[src/rtl/uart_pkg.sv]
// Shared UART receiver definitions: state encodings and default bit period.
package uart_pkg;

  localparam int unsigned CLKS_PER_BIT_DEFAULT = 434;

  typedef enum logic [2:0] {
    IDLE   = 3'd0,
    START  = 3'd1,
    DATA   = 3'd2,
    STOP   = 3'd3,
    PARITY = 3'd4
  } state_t;

endpackage

[src/rtl/uart_rx_sync2.sv]
// Two-flop synchronizer for a single asynchronous bit, async active-low reset.
module sync2 #(
  parameter logic RESET_VALUE = 1'b1
) (
  input  logic clk,
  input  logic rst,
  input  logic d,
  output logic q
);

  logic meta;

  always_ff @(posedge clk or negedge rst) begin
    if (!rst) begin
      meta <= RESET_VALUE;
      q    <= RESET_VALUE;
    end else begin
      meta <= d;
      q    <= meta;
    end
  end

endmodule

[src/rtl/uart_rx.sv]
// 8N1 UART receiver, LSB first, mid-bit sampling on a synchronized line.
// Define UART_RX_PARITY_EN to add an even-parity bit and the parity_err output.
module uart_rx
  import uart_pkg::*;
#(
  parameter int unsigned CLKS_PER_BIT = CLKS_PER_BIT_DEFAULT
) (
  input  logic       clk,
  input  logic       rst,
  input  logic       rxd,
  output logic [7:0] data,
  output logic       ready,
  output logic       frame_err
`ifdef UART_RX_PARITY_EN
  ,
  output logic       parity_err
`endif
);

  localparam int unsigned TICK_W = $clog2(CLKS_PER_BIT);
  localparam logic [TICK_W-1:0] HALF_TICK = TICK_W'(CLKS_PER_BIT / 2 - 1);
  localparam logic [TICK_W-1:0] LAST_TICK = TICK_W'(CLKS_PER_BIT - 1);

  state_t            state;
  logic              rxs;
  logic              armed;
  logic [TICK_W-1:0] tick;
  logic [2:0]        bit_cnt;
  logic [7:0]        shreg;
`ifdef UART_RX_PARITY_EN
  logic              par_bit;
`endif

  sync2 #(.RESET_VALUE(1'b1)) u_sync (
    .clk (clk),
    .rst (rst),
    .d   (rxd),
    .q   (rxs)
  );

  always_ff @(posedge clk or negedge rst) begin
    if (!rst) begin
      state     <= IDLE;
      armed     <= 1'b0;
      tick      <= '0;
      bit_cnt   <= '0;
      shreg     <= '0;
      data      <= '0;
      ready     <= 1'b1;
      frame_err <= 1'b0;
`ifdef UART_RX_PARITY_EN
      par_bit    <= 1'b0;
      parity_err <= 1'b0;
`endif
    end else begin
      case (state)
        IDLE: begin
          tick    <= '0;
          bit_cnt <= '0;
          // A low line only starts a frame once it has been seen high.
          if (armed && !rxs) begin
            state <= START;
            armed <= 1'b0;
          end else if (rxs) begin
            armed <= 1'b1;
          end
        end
        START: begin
          if (tick == HALF_TICK) begin
            tick <= '0;
            if (!rxs) begin
              state <= DATA;
              ready <= 1'b0;
            end else begin
              state <= IDLE;
              armed <= 1'b1;
            end
          end else begin
            tick <= tick + TICK_W'(1);
          end
        end
        DATA: begin
          if (tick == LAST_TICK) begin
            tick    <= '0;
            shreg   <= {rxs, shreg[7:1]};
            bit_cnt <= bit_cnt + 3'd1;
            if (bit_cnt == 3'd7) begin
`ifdef UART_RX_PARITY_EN
              state <= PARITY;
`else
              state <= STOP;
`endif
            end
          end else begin
            tick <= tick + TICK_W'(1);
          end
        end
`ifdef UART_RX_PARITY_EN
        PARITY: begin
          if (tick == LAST_TICK) begin
            tick    <= '0;
            par_bit <= rxs;
            state   <= STOP;
          end else begin
            tick <= tick + TICK_W'(1);
          end
        end
`endif
        STOP: begin
          if (tick == LAST_TICK) begin
            tick      <= '0;
            data      <= shreg;
            frame_err <= ~rxs;
            ready     <= 1'b1;
            // Arming from the stop bit itself lets a start edge follow immediately,
            // while a low (break) stop keeps the receiver disarmed.
            armed     <= rxs;
            state     <= IDLE;
`ifdef UART_RX_PARITY_EN
            parity_err <= ^{shreg, par_bit};
`endif
          end else begin
            tick <= tick + TICK_W'(1);
          end
        end
        default: state <= IDLE;
      endcase
    end
  end

endmodule

[config.mk]
export PLATFORM = ihp-sg13g2
export DESIGN_NAME = uart_rx
export DESIGN_NICKNAME = d
export VERILOG_FILES = /design/src/rtl/uart_pkg.sv /design/src/rtl/uart_rx_sync2.sv /design/src/rtl/uart_rx.sv
export SDC_FILE = /design/constraint.sdc
export NUM_CORES = 1
export LEC_CHECK = 0
export ABC_AREA = 1
export BUFFER_PORTS_ARGS = -buffer_cell sg13g2_buf_4
export CELL_PAD_IN_SITES_DETAIL_PLACEMENT = 0
export CELL_PAD_IN_SITES_GLOBAL_PLACEMENT = 1
export CORE_ASPECT_RATIO = 1.5
export CORE_MARGIN = 24
export CORE_UTILIZATION = 47
export CTS_BUF_LIST = sg13g2_buf_4
export DETAILED_ROUTE_END_ITERATION = 6
export MAX_ROUTING_LAYER = Metal4
export PLACE_DENSITY_LB_ADDON = 0.1
export SLEW_MARGIN = 20
export SYNTH_ARGS = -nofsm -noshare
export SYNTH_HDL_FRONTEND = slang
export SYNTH_SLANG_ARGS = --single-unit
[constraint.sdc]
create_clock -name clk -period 1.3 [get_ports clk]
set_clock_uncertainty 0.05 [all_clocks]
set_input_delay 0.065 -clock clk [delete_from_list [all_inputs] [get_ports clk]]
set_output_delay 0.065 -clock clk [all_outputs]
set_load 0.05 [all_outputs]
==> flow_summary_export.csv, run 1 <==
group,metric,value,unit
sta,tightest_slew,0.224,ns
placed_design,dpl.hpwl,3.32,mm
grt,grt_use_total,5.74,%
grt,grt_pass1_wl,7.27,mm
cts,cts_tree,"built",
power_and_ir_drop,p_per_area,796,nW/µm²
floorplan,io-pin-count,13,
routing,dr_total_vias,1228,
layout,diodes,0,
logic_synthesis,synth_seq_cells,35,
sta,layout_min_cycle_time,1.17,ns
routing,firstDrtPassIters,4,
logic_synthesis,ys.warnings.count,1,
floorplan,tapCellCount,0,
logic_synthesis,avgSynthCellArea,16.4,µm²
floorplan,fp.dieW,112,µm
critical_path,slowest_stage,"dfrbpq_1",
grt,grt_max_degree,9,
critical_path,slowest_delay,0.22,ns
layout,fin_cells,211,
cts,cts_buffers,9,
layout,area_growth,13.1,%
power_and_ir_drop,ir_worst_vdd,6990,µV
sta,hold_viol_final,0,
cts,cts_setup_buffers,0,
sta,setup_slack,0.132,ns
sta,setup_viol,0,
placed_design,place_inst,195,
placed_design,port_buffers,12,
floorplan,die_h,144,µm
layout,final_util,56.5,%
routing,drc,0,
layout,fin_nets,211,
floorplan,rows,24,
cts,clock-root-buffer,"buf_4",
placed_design,gp_congestion,0.576,
logic_synthesis,synth_cell_type_count,22,
power_and_ir_drop,power,2.61,mW
grt,overflow,0,
placed_design,dpl_cell_area,3080,µm²
layout,final_area,3270,µm²
hold_path,worstHoldPathType,"register to register",
critical_path,path_cells,"inv_4, nand2_2, nor2_2, nand3_1, inv_2, nand2_2, buf_1, o21ai_1",
placed_design,post-place-ws,0.142,ns
routing,post_drt_via_cell_ratio,5.82,
critical_path,worst_path_most_repeated_cell,"nand2_2",
cts,cts.sinks,35,
floorplan,die-area,16200,µm²
cts,h-tree-depth,3,
layout,drive_gt1_share,15.6,%
hold_path,hp-start,"u_sync.meta",
job,cap_viol_max_count,0,
layout,final_cell_mix,"nand2_1, dfrbpq_1, inv_1, o21ai_1, buf_4",
critical_path,crit_arrival,1.20,ns
outcome,status,"completed",
logic_synthesis,synth_nets,180,
sta,fanout_violations,0,
critical_path,crit_path_max_fanout,8,
logic_synthesis,syn_area,2900,µm²
logic_synthesis,syn_inst,177,
routing,ant_nets,0,
logic_synthesis,yosysSeqAreaShare,59.2,%
grt,grt_pass1_vias,1241,
sta,holdWs,0.147,ns
layout,final_common_cell,"nand2_1",
critical_path,reg2reg_from,"tick[6]",
layout,multi_input_comb_area,962,µm²
critical_path,critical_path.startpoint,"tick[6]",
floorplan,design.core.area,5790,µm²
routing,routedWlPerCell,20.7,µm
routing,drt_iter0_drc,61,
critical_path,cp_num_buf_inv,3,
cts,clk_path_buf_depth,2,
layout,num-fill-cells,326,
sta,drv_slew,0,
sta,clock.fmax,856,MHz
sta,min_period_over_period,89.8,%
power_and_ir_drop,p_leak,170,nW
floorplan,initial_utilization,50.0,%
critical_path,critical_path_class,"register to register",
cts,clk_pin_slew,0.04,ns
grt,antenna_found_initial,0,
sta,tns,0,ns
sta,slew_headroom,91.1,%
critical_path,critical_path.endpoint_type,"register",
layout,final-seq-area,1710,µm²
critical_path,cp_top_family,"simple AND/OR/NAND/NOR gates",
cts,clk_latency,0.22,ns
critical_path,start_kind,"register",
critical_path,required,1.33,ns
routing,drt-total-wl,4.36,mm
sta,rsz0062_at_grt,"false",
state kept, by name, indices dropped and copies added (netlist names), 2 cells and up:
name and flops:
shreg 8, data 8, tick 9, bit_cnt 3, state 2
where the power goes:
| part | switching, mW | internal (mW) |
|---|---|---|
| Combinational | 0.253 | 0.159 |
| Clock | 0.250 | 0.265 |
| Sequential | 0.0689 | 1.61 |
| Total | 0.572 | 2.03 |
Yosys cell counts:
cell,instances,area [µm²]
inv_2,2,14.5
nand2_2,3,32.7
nor2_1,11,79.8
inv_1,24,131
xnor2_1,2,29.0
a21oi_1,6,54.4
nor3_2,2,32.7
nor3_1,7,63.5
nor4_1,1,10.9
nor2_2,1,10.9
buf_4,2,29.0
nor2b_1,3,27.2
nand4_1,3,32.7
inv_4,2,21.8
nand2b_2,1,14.5
o21ai_1,24,218
nand2_1,41,298
nand3_1,3,27.2
nand3b_1,1,12.7
buf_8,1,23.6
dfrbpq_1,35,1710
and2_1,2,18.1
worst register-to-register path, delay by kind of cell (launching register included):
family	cells	stage delay (ns)
AND/OR/NAND/NOR	4	0.38
flip-flops	1	0.22
buffers and inverters	3	0.26
AO/OA/AOI/OAI	1	0.12
cell families (layout without fill, tap and decap cells):
kind of cell              count (synthesis)  count (layout)  synth area share (%)
DFF                                      35              35                  59.2
buffers and inverters                    31              65                  7.58
AOI/OAI and AO/OA                        30              30                  9.40
and+or+nand+nor                          79              79                  22.8
xor gates and xnor gates                  2               2                  1.00
layer usage:
metal   wire [µm]  GRT usage (%)
Metal3       1790           6.25
Metal5          0              -
Metal2       2540           10.8
Metal4         37              0
path summary, 6_finish.rpt:
kind	to	slack (ns)	depth (start not counted)
setup / recovery	data[3]	0.13	8
hold reg to reg	u_sync.q	0.15	0
setup reg to reg	data[3]	0.13	8
min in group asynchronous	frame_err	0.37	2
hold / removal	u_sync.q	0.15	0
max in group asynchronous	bit_cnt[2]	0.49	4
final cells by class:
| type | count | area share, % |
|---|---|---|
| clock buffer | 9 | 3.99 |
| clock inverter | 5 | 0.831 |
| inverter | 28 | 5.10 |
| multi-input combinational | 111 | 29.4 |
| sequential | 35 | 52.4 |
| timing repair buffer | 23 | 8.37 |
timing repair:
action / CTS / global route
endpoints found under the hold margin: 5 / 0
gates resized for setup: 0 / 0
hold buffers: 2 / 0
Power figures use the tool's default switching activity.
==> inputs of run 2 (changes only) <==
Settings changed: RECOVER_POWER from default to 25.
==> flow_summary_export.csv, run 2 (same netlist as run 1, synthesis figures left out) <==
group,metric,value,unit
outcome,status,"completed",
layout,largest_registers,"tick (9), data (8), shreg (8)",
floorplan,io-pin-count,13,
layout,fin_cells,211,
sta,tns,0,ns
floorplan,fp.dieW,112,µm
cts,h-tree-depth,3,
cts,clk_path_buf_depth,2,
sta,drv_slew,0,
cts,cts.sinks,35,
grt,antenna_found_initial,0,
grt,grt_use_total,5.74,%
floorplan,design.core.area,5790,µm²
layout,final_util,55.7,%
hold_path,worstHoldPathType,"register to register",
routing,drt-total-wl,4.35,mm
floorplan,initial_utilization,50.0,%
floorplan,rows,24,
layout,diodes,0,
power_and_ir_drop,p_per_area,808,nW/µm²
routing,wl_metal2,2.51,mm
sta,hold_viol_final,0,
sta,setup_viol,0,
cts,cts_setup_buffers,0,
placed_design,place_inst,195,
sta,fanout_violations,0,
grt,metal3_usage,6.25,%
cts,clk_latency,0.22,ns
power_and_ir_drop,power_switching,0.572,mW
layout,fin_nets,211,
layout,drive_gt1_share,11.8,%
critical_path,critical_path.endpoint_type,"register",
routing,ant_nets,0,
routing,post_drt_via_cell_ratio,5.84,
cts,cts_buffers,9,
layout,regMostFlops,"tick",
routing,metal4_length,43,µm
grt,use_metal2,10.8,%
routing,firstDrtPassIters,4,
layout,final_common_cell,"nand2_1",
sta,layout_min_cycle_time,1.17,ns
cts,cts_resized,0,
routing,drt_iter0_drc,71,
cts,clk_pin_slew,0.04,ns
placed_design,gp_congestion,0.576,
cts,cts_tree,"built",
power_and_ir_drop,p_int,2.03,mW
power_and_ir_drop,seq_power_share,64.5,%
placed_design,dpl.hpwl,3.32,mm
sta,setup_slack,0.133,ns
placed_design,dpl_cell_area,3080,µm²
layout,largest_reg_flops,9,
critical_path,crit_path_max_fanout,4,
floorplan,die_h,144,µm
grt,top_usage_layer,"Metal2",
routing,metal3_length,1.80,mm
grt,use_metal4,0,%
layout,final_area,3220,µm²
grt,grt_max_degree,9,
critical_path,crit_arrival,1.19,ns
placed_design,port_buffers,12,
critical_path,critical_path_class,"register to register",
job,cap_viol_max_count,0,
critical_path,start_kind,"register",
sta,min_period_over_period,89.8,%
layout,area_growth,11.3,%
placed_design,post-place-ws,0.142,ns
grt,grt_pass1_wl,7.27,mm
cts,clock-root-buffer,"buf_4",
cts,cts_hold_buf,2,
power_and_ir_drop,p_leak,171,nW
sta,slew_headroom,91.1,%
routing,routedWlPerCell,20.6,µm
sta,clock.fmax,857,MHz
grt,overflow,0,
floorplan,die-area,16200,µm²
critical_path,required,1.32,ns
power_and_ir_drop,p_sw_share,22.0,%
sta,rsz0062_at_grt,"false",
routing,drc,0,
layout,final_cell_mix,"nand2_1, dfrbpq_1, inv_1, o21ai_1, buf_1",
routing,dr_total_vias,1233,
floorplan,tapCellCount,0,
grt,grt_pass1_vias,1241,
sta,tightest_slew,0.224,ns
power_and_ir_drop,p_clk_share,19.8,%
critical_path,r2r_slack,0.13,ns
power_and_ir_drop,combPwrFrac,15.7,%
power_and_ir_drop,ir_worst_vdd,6990,µV
==> run 2: changes by cell type in the layout (fill, tap and decap cells not counted), sizes merged <==
cell         change
dlygate4sd2      +1
buf              -1
==> run 2: power by group through the flow <==
stage | Combinational, mW | Sequential (mW) | Clock (mW)
after floorplan | 0.301 | 1.68 | 0
after global placement | 0.400 | 1.69 | 0
after detailed placement | 0.404 | 1.69 | 0
after CTS | 0.413 | 1.68 | 0.531
after global routing | 0.468 | 1.69 | 0.582
final | 0.410 | 1.68 | 0.516
==> run 2: cell type report <==
class	instances	area [µm²]
fill	331	2570
sequential	35	1710
multi-input combinational	111	962
timing repair buffer	23	223
inverter	28	167
clock buffer	9	131
clock inverter	5	27.2
==> run 2: critical path, stage by stage (launching register included) <==
cell	delay, ns
dfrbpq_1	0.22
nand2_1	0.08
nor2b_1	0.12
nand2_1	0.14
nor3_2	0.17
a21oi_1	0.11
nor3_1	0.12
==> run 2: worst paths after layout <==
kind,from,endpoint,cells after the start
worst min-delay path,u_sync.meta,u_sync.q,0
min in group asynchronous,rst,frame_err,2
worst max-delay path,tick[0],tick[7],6
max in group asynchronous,rst,bit_cnt[2],4
worst min register to register,u_sync.meta,u_sync.q,0
worst max register to register,tick[0],tick[7],6
==> run 2: metal layers <==
metal / part of all wire (%) / up-vias
Metal3: 41 / 14
Metal4: 0.99 / 0
Metal2: 58 / 563
Metal5: 0 / -
Metal1: - / 656
==> run 2: metrics by stage <==
step           hold slack (ns)  power, mW
4_1_cts                  0.149       2.62
5_1_grt                  0.153       2.74
2_1_floorplan           0.0658       1.98
6_report                 0.147       2.60
3_3_place_gp             0.138       2.09
3_5_place_dp             0.137       2.10
==> inputs of run 3 (changes only) <==
Settings changed: ABC_AREA 1 to 0.
==> flow_summary_export.csv, run 3 <==
group,metric,value,unit
outcome,status,"completed",
logic_synthesis,synth_nets,140,
cts,cts_buffers,9,
critical_path,required,1.36,ns
critical_path,worstSetupPathDepth,6,
logic_synthesis,synth-simple-area-share,17.3,%
floorplan,rows,24,
cts,clock-root-buffer,"buf_4",
floorplan,die-area,16000,µm²
layout,area_growth,14.1,%
routing,dr_total_vias,1099,
cts,cts_setup_buffers,0,
sta,hold_viol_final,0,
layout,fin_cells,179,
sta,slew_headroom,91.1,%
cts,clk_pin_slew,0.04,ns
cts,cts_tree,"built",
logic_synthesis,synth_seq_cells,35,
logic_synthesis,synth_compound_area_share,3.81,%
sta,fanout_violations,0,
layout,fin_nets,179,
placed_design,port_buffers,12,
layout,drive_gt1_share,8.94,%
floorplan,tapCellCount,0,
floorplan,die_h,143,µm
logic_synthesis,ys.warnings.count,1,
logic_synthesis,synth_comb_area_leader,"simple AND/OR/NAND/NOR gates",
power_and_ir_drop,p_per_area,728,nW/µm²
critical_path,crit_arrival,1.29,ns
layout,diodes,0,
logic_synthesis,synth_xor_xnor_area_share,4.07,%
critical_path,reg2reg_from,"tick[5]",
logic_synthesis,synth_area_leaders,"dfrbpq_1, mux2_1, nor2_1, nand3_1, xnor2_1",
cts,h-tree-depth,3,
layout,largest_registers,"tick (9), data (8), shreg (8)",
sta,setup_viol,0,
routing,metal4_length,95,µm
critical_path,crit_end,"bit_cnt[2]",
placed_design,place_inst,163,
routing,post_drt_via_cell_ratio,6.14,
grt,grt_max_degree,9,
critical_path,critical_path.startpoint,"tick[5]",
routing,routedWlPerCell,24.5,µm
critical_path,slowest_delay,0.23,ns
logic_synthesis,yosysTopAreaCell,"dfrbpq_1",
critical_path,crit_path_max_fanout,4,
critical_path,cp_num_buf_inv,1,
sta,layout_min_cycle_time,1.23,ns
routing,firstDrtPassIters,4,
critical_path,critical_path.endpoint_type,"register",
logic_synthesis,synth_cell_type_count,25,
floorplan,design.core.area,5750,µm²
sta,min_period_over_period,94.7,%
critical_path,start_kind,"register",
job,cap_viol_max_count,0,
critical_path,slowest_stage,"dfrbpq_1",
sta,tightest_slew,0.222,ns
logic_synthesis,muxShareOfSynthArea,11.4,%
power_and_ir_drop,p_leak,173,nW
routing,drc,0,
logic_synthesis,syn_area,2860,µm²
logic_synthesis,synth_top_cell_area_share,60.0,%
cts,cts_resized,0,
sta,rsz0062_at_grt,"false",
layout,final_cell_mix,"dfrbpq_1, buf_1, mux2_1, inv_1, buf_4",
grt,grt_pass1_wl,7.17,mm
cts,cts.sinks,35,
grt,antenna_found_initial,0,
grt,overflow,0,
grt,grt_pass1_vias,1132,
cts,clk_path_buf_depth,2,
critical_path,r2r_cells,6,
routing,metal3_length,1.67,mm
placed_design,gp_congestion,0.593,
cts,clk_latency,0.22,ns
floorplan,initial_utilization,49.7,%
routing,drt-total-wl,4.38,mm
layout,regMostFlops,"tick",
layout,num-fill-cells,301,
sta,tns,0,ns
layout,largest_reg_flops,9,
logic_synthesis,synth_top_flop_cell,"dfrbpq_1",
logic_synthesis,syn_inst,137,
routing,wl_metal2,2.61,mm
cts,cts_hold_buf,1,
routing,drt_iter0_drc,85,
floorplan,io-pin-count,13,
critical_path,cp_top_family,"simple AND/OR/NAND/NOR gates",
critical_path,path_cells,"nand2_1, nor4_2, buf_1, nand4_1, mux2_1, a21o_1",
layout,final_common_cell,"dfrbpq_1",
critical_path,r2r_slack,0.07,ns
logic_synthesis,avgSynthCellArea,20.8,µm²
placed_design,dpl.hpwl,3.29,mm
grt,grt_use_total,6.02,%
power_and_ir_drop,ir_worst_vdd,2910,µV
critical_path,critical_path_class,"register to register",
routing,ant_nets,0,
logic_synthesis,yosysSeqAreaShare,60.0,%
logic_synthesis,synth.most_common_cell,"dfrbpq_1",
hold_path,worstHoldPathType,"register to register",
sta,drv_slew,0,
floorplan,fp.dieW,112,µm
critical_path,r2r_end,"bit_cnt[2]",
sta,clock.fmax,812,MHz
logic_synthesis,synth_commonest_cells,"dfrbpq_1, mux2_1, nor2_1, nand2_1",
## run 3: cell types whose count changed after synthesis, moves of 4 or more
cell     before  now
a22oi_1       0    4
nand3_1       3    8
o21ai_1      24    2
inv_1        24    8
a21oi_1       6    1
nand2_1      41    9
mux2_1        0   18
## run 3: power breakdown
part           internal [mW]  switching [mW]
logic                 0.0918          0.0991
registers               1.59          0.0747
clock network          0.265           0.249
## run 3: through the flow
step	hold slack (ns)	power (mW)	util, %	cell area, µm²	setup slack (ns)
4_1_cts	0.00172	2.39	57.3	3290	0.0730
3_5_place_dp	0.142	1.87	54.3	3120	0.0823
5_1_grt	0.158	2.48	56.7	3260	0.00829
2_1_floorplan	0.0658	1.80	-	2860	0.120
6_report	0.150	2.37	56.7	3260	0.0688
3_3_place_gp	0.136	1.87	54.3	3120	0.0933
## run 3: how the worst min path moves through the flow
| stage | cells after the start | slack [ns] | startpoint | to |
|---|---|---|---|---|
| 3_5_place_dp | 0 | 0.14 | u_sync.meta | u_sync.q |
| 5_1_grt | 0 | 0.16 | u_sync.meta | u_sync.q |
| 4_1_cts | 1 | 0.002 | rst | bit_cnt[1] |
| 3_3_place_gp | 0 | 0.14 | u_sync.meta | u_sync.q |
| 2_1_floorplan | 1 | 0.07 | rxd | u_sync.meta |
| 6_report | 0 | 0.15 | u_sync.meta | u_sync.q |
## run 3: cell families after synthesis
group,after synthesis
AO/OA/AOI/OAI,10
flip-flops,35
AND/OR/NAND/NOR,53
buffers and inverters,13
XOR/XNOR,8
multiplexers,18
## run 3: metal layers
layer	track usage (%)	part of all wire [%]
Metal3	5.70	38
Metal2	12.5	60
Metal4	0	2.2
Metal5	-	0
## run 3: final cells by class
cell class	count	area, µm²	area share [%]
clock buffer	9	131	4.01
multi-input combinational	89	1050	32.1
inverter	8	43.5	1.34
clock inverter	5	27.2	0.835
sequential	35	1710	52.6
timing repair buffer	33	296	9.08
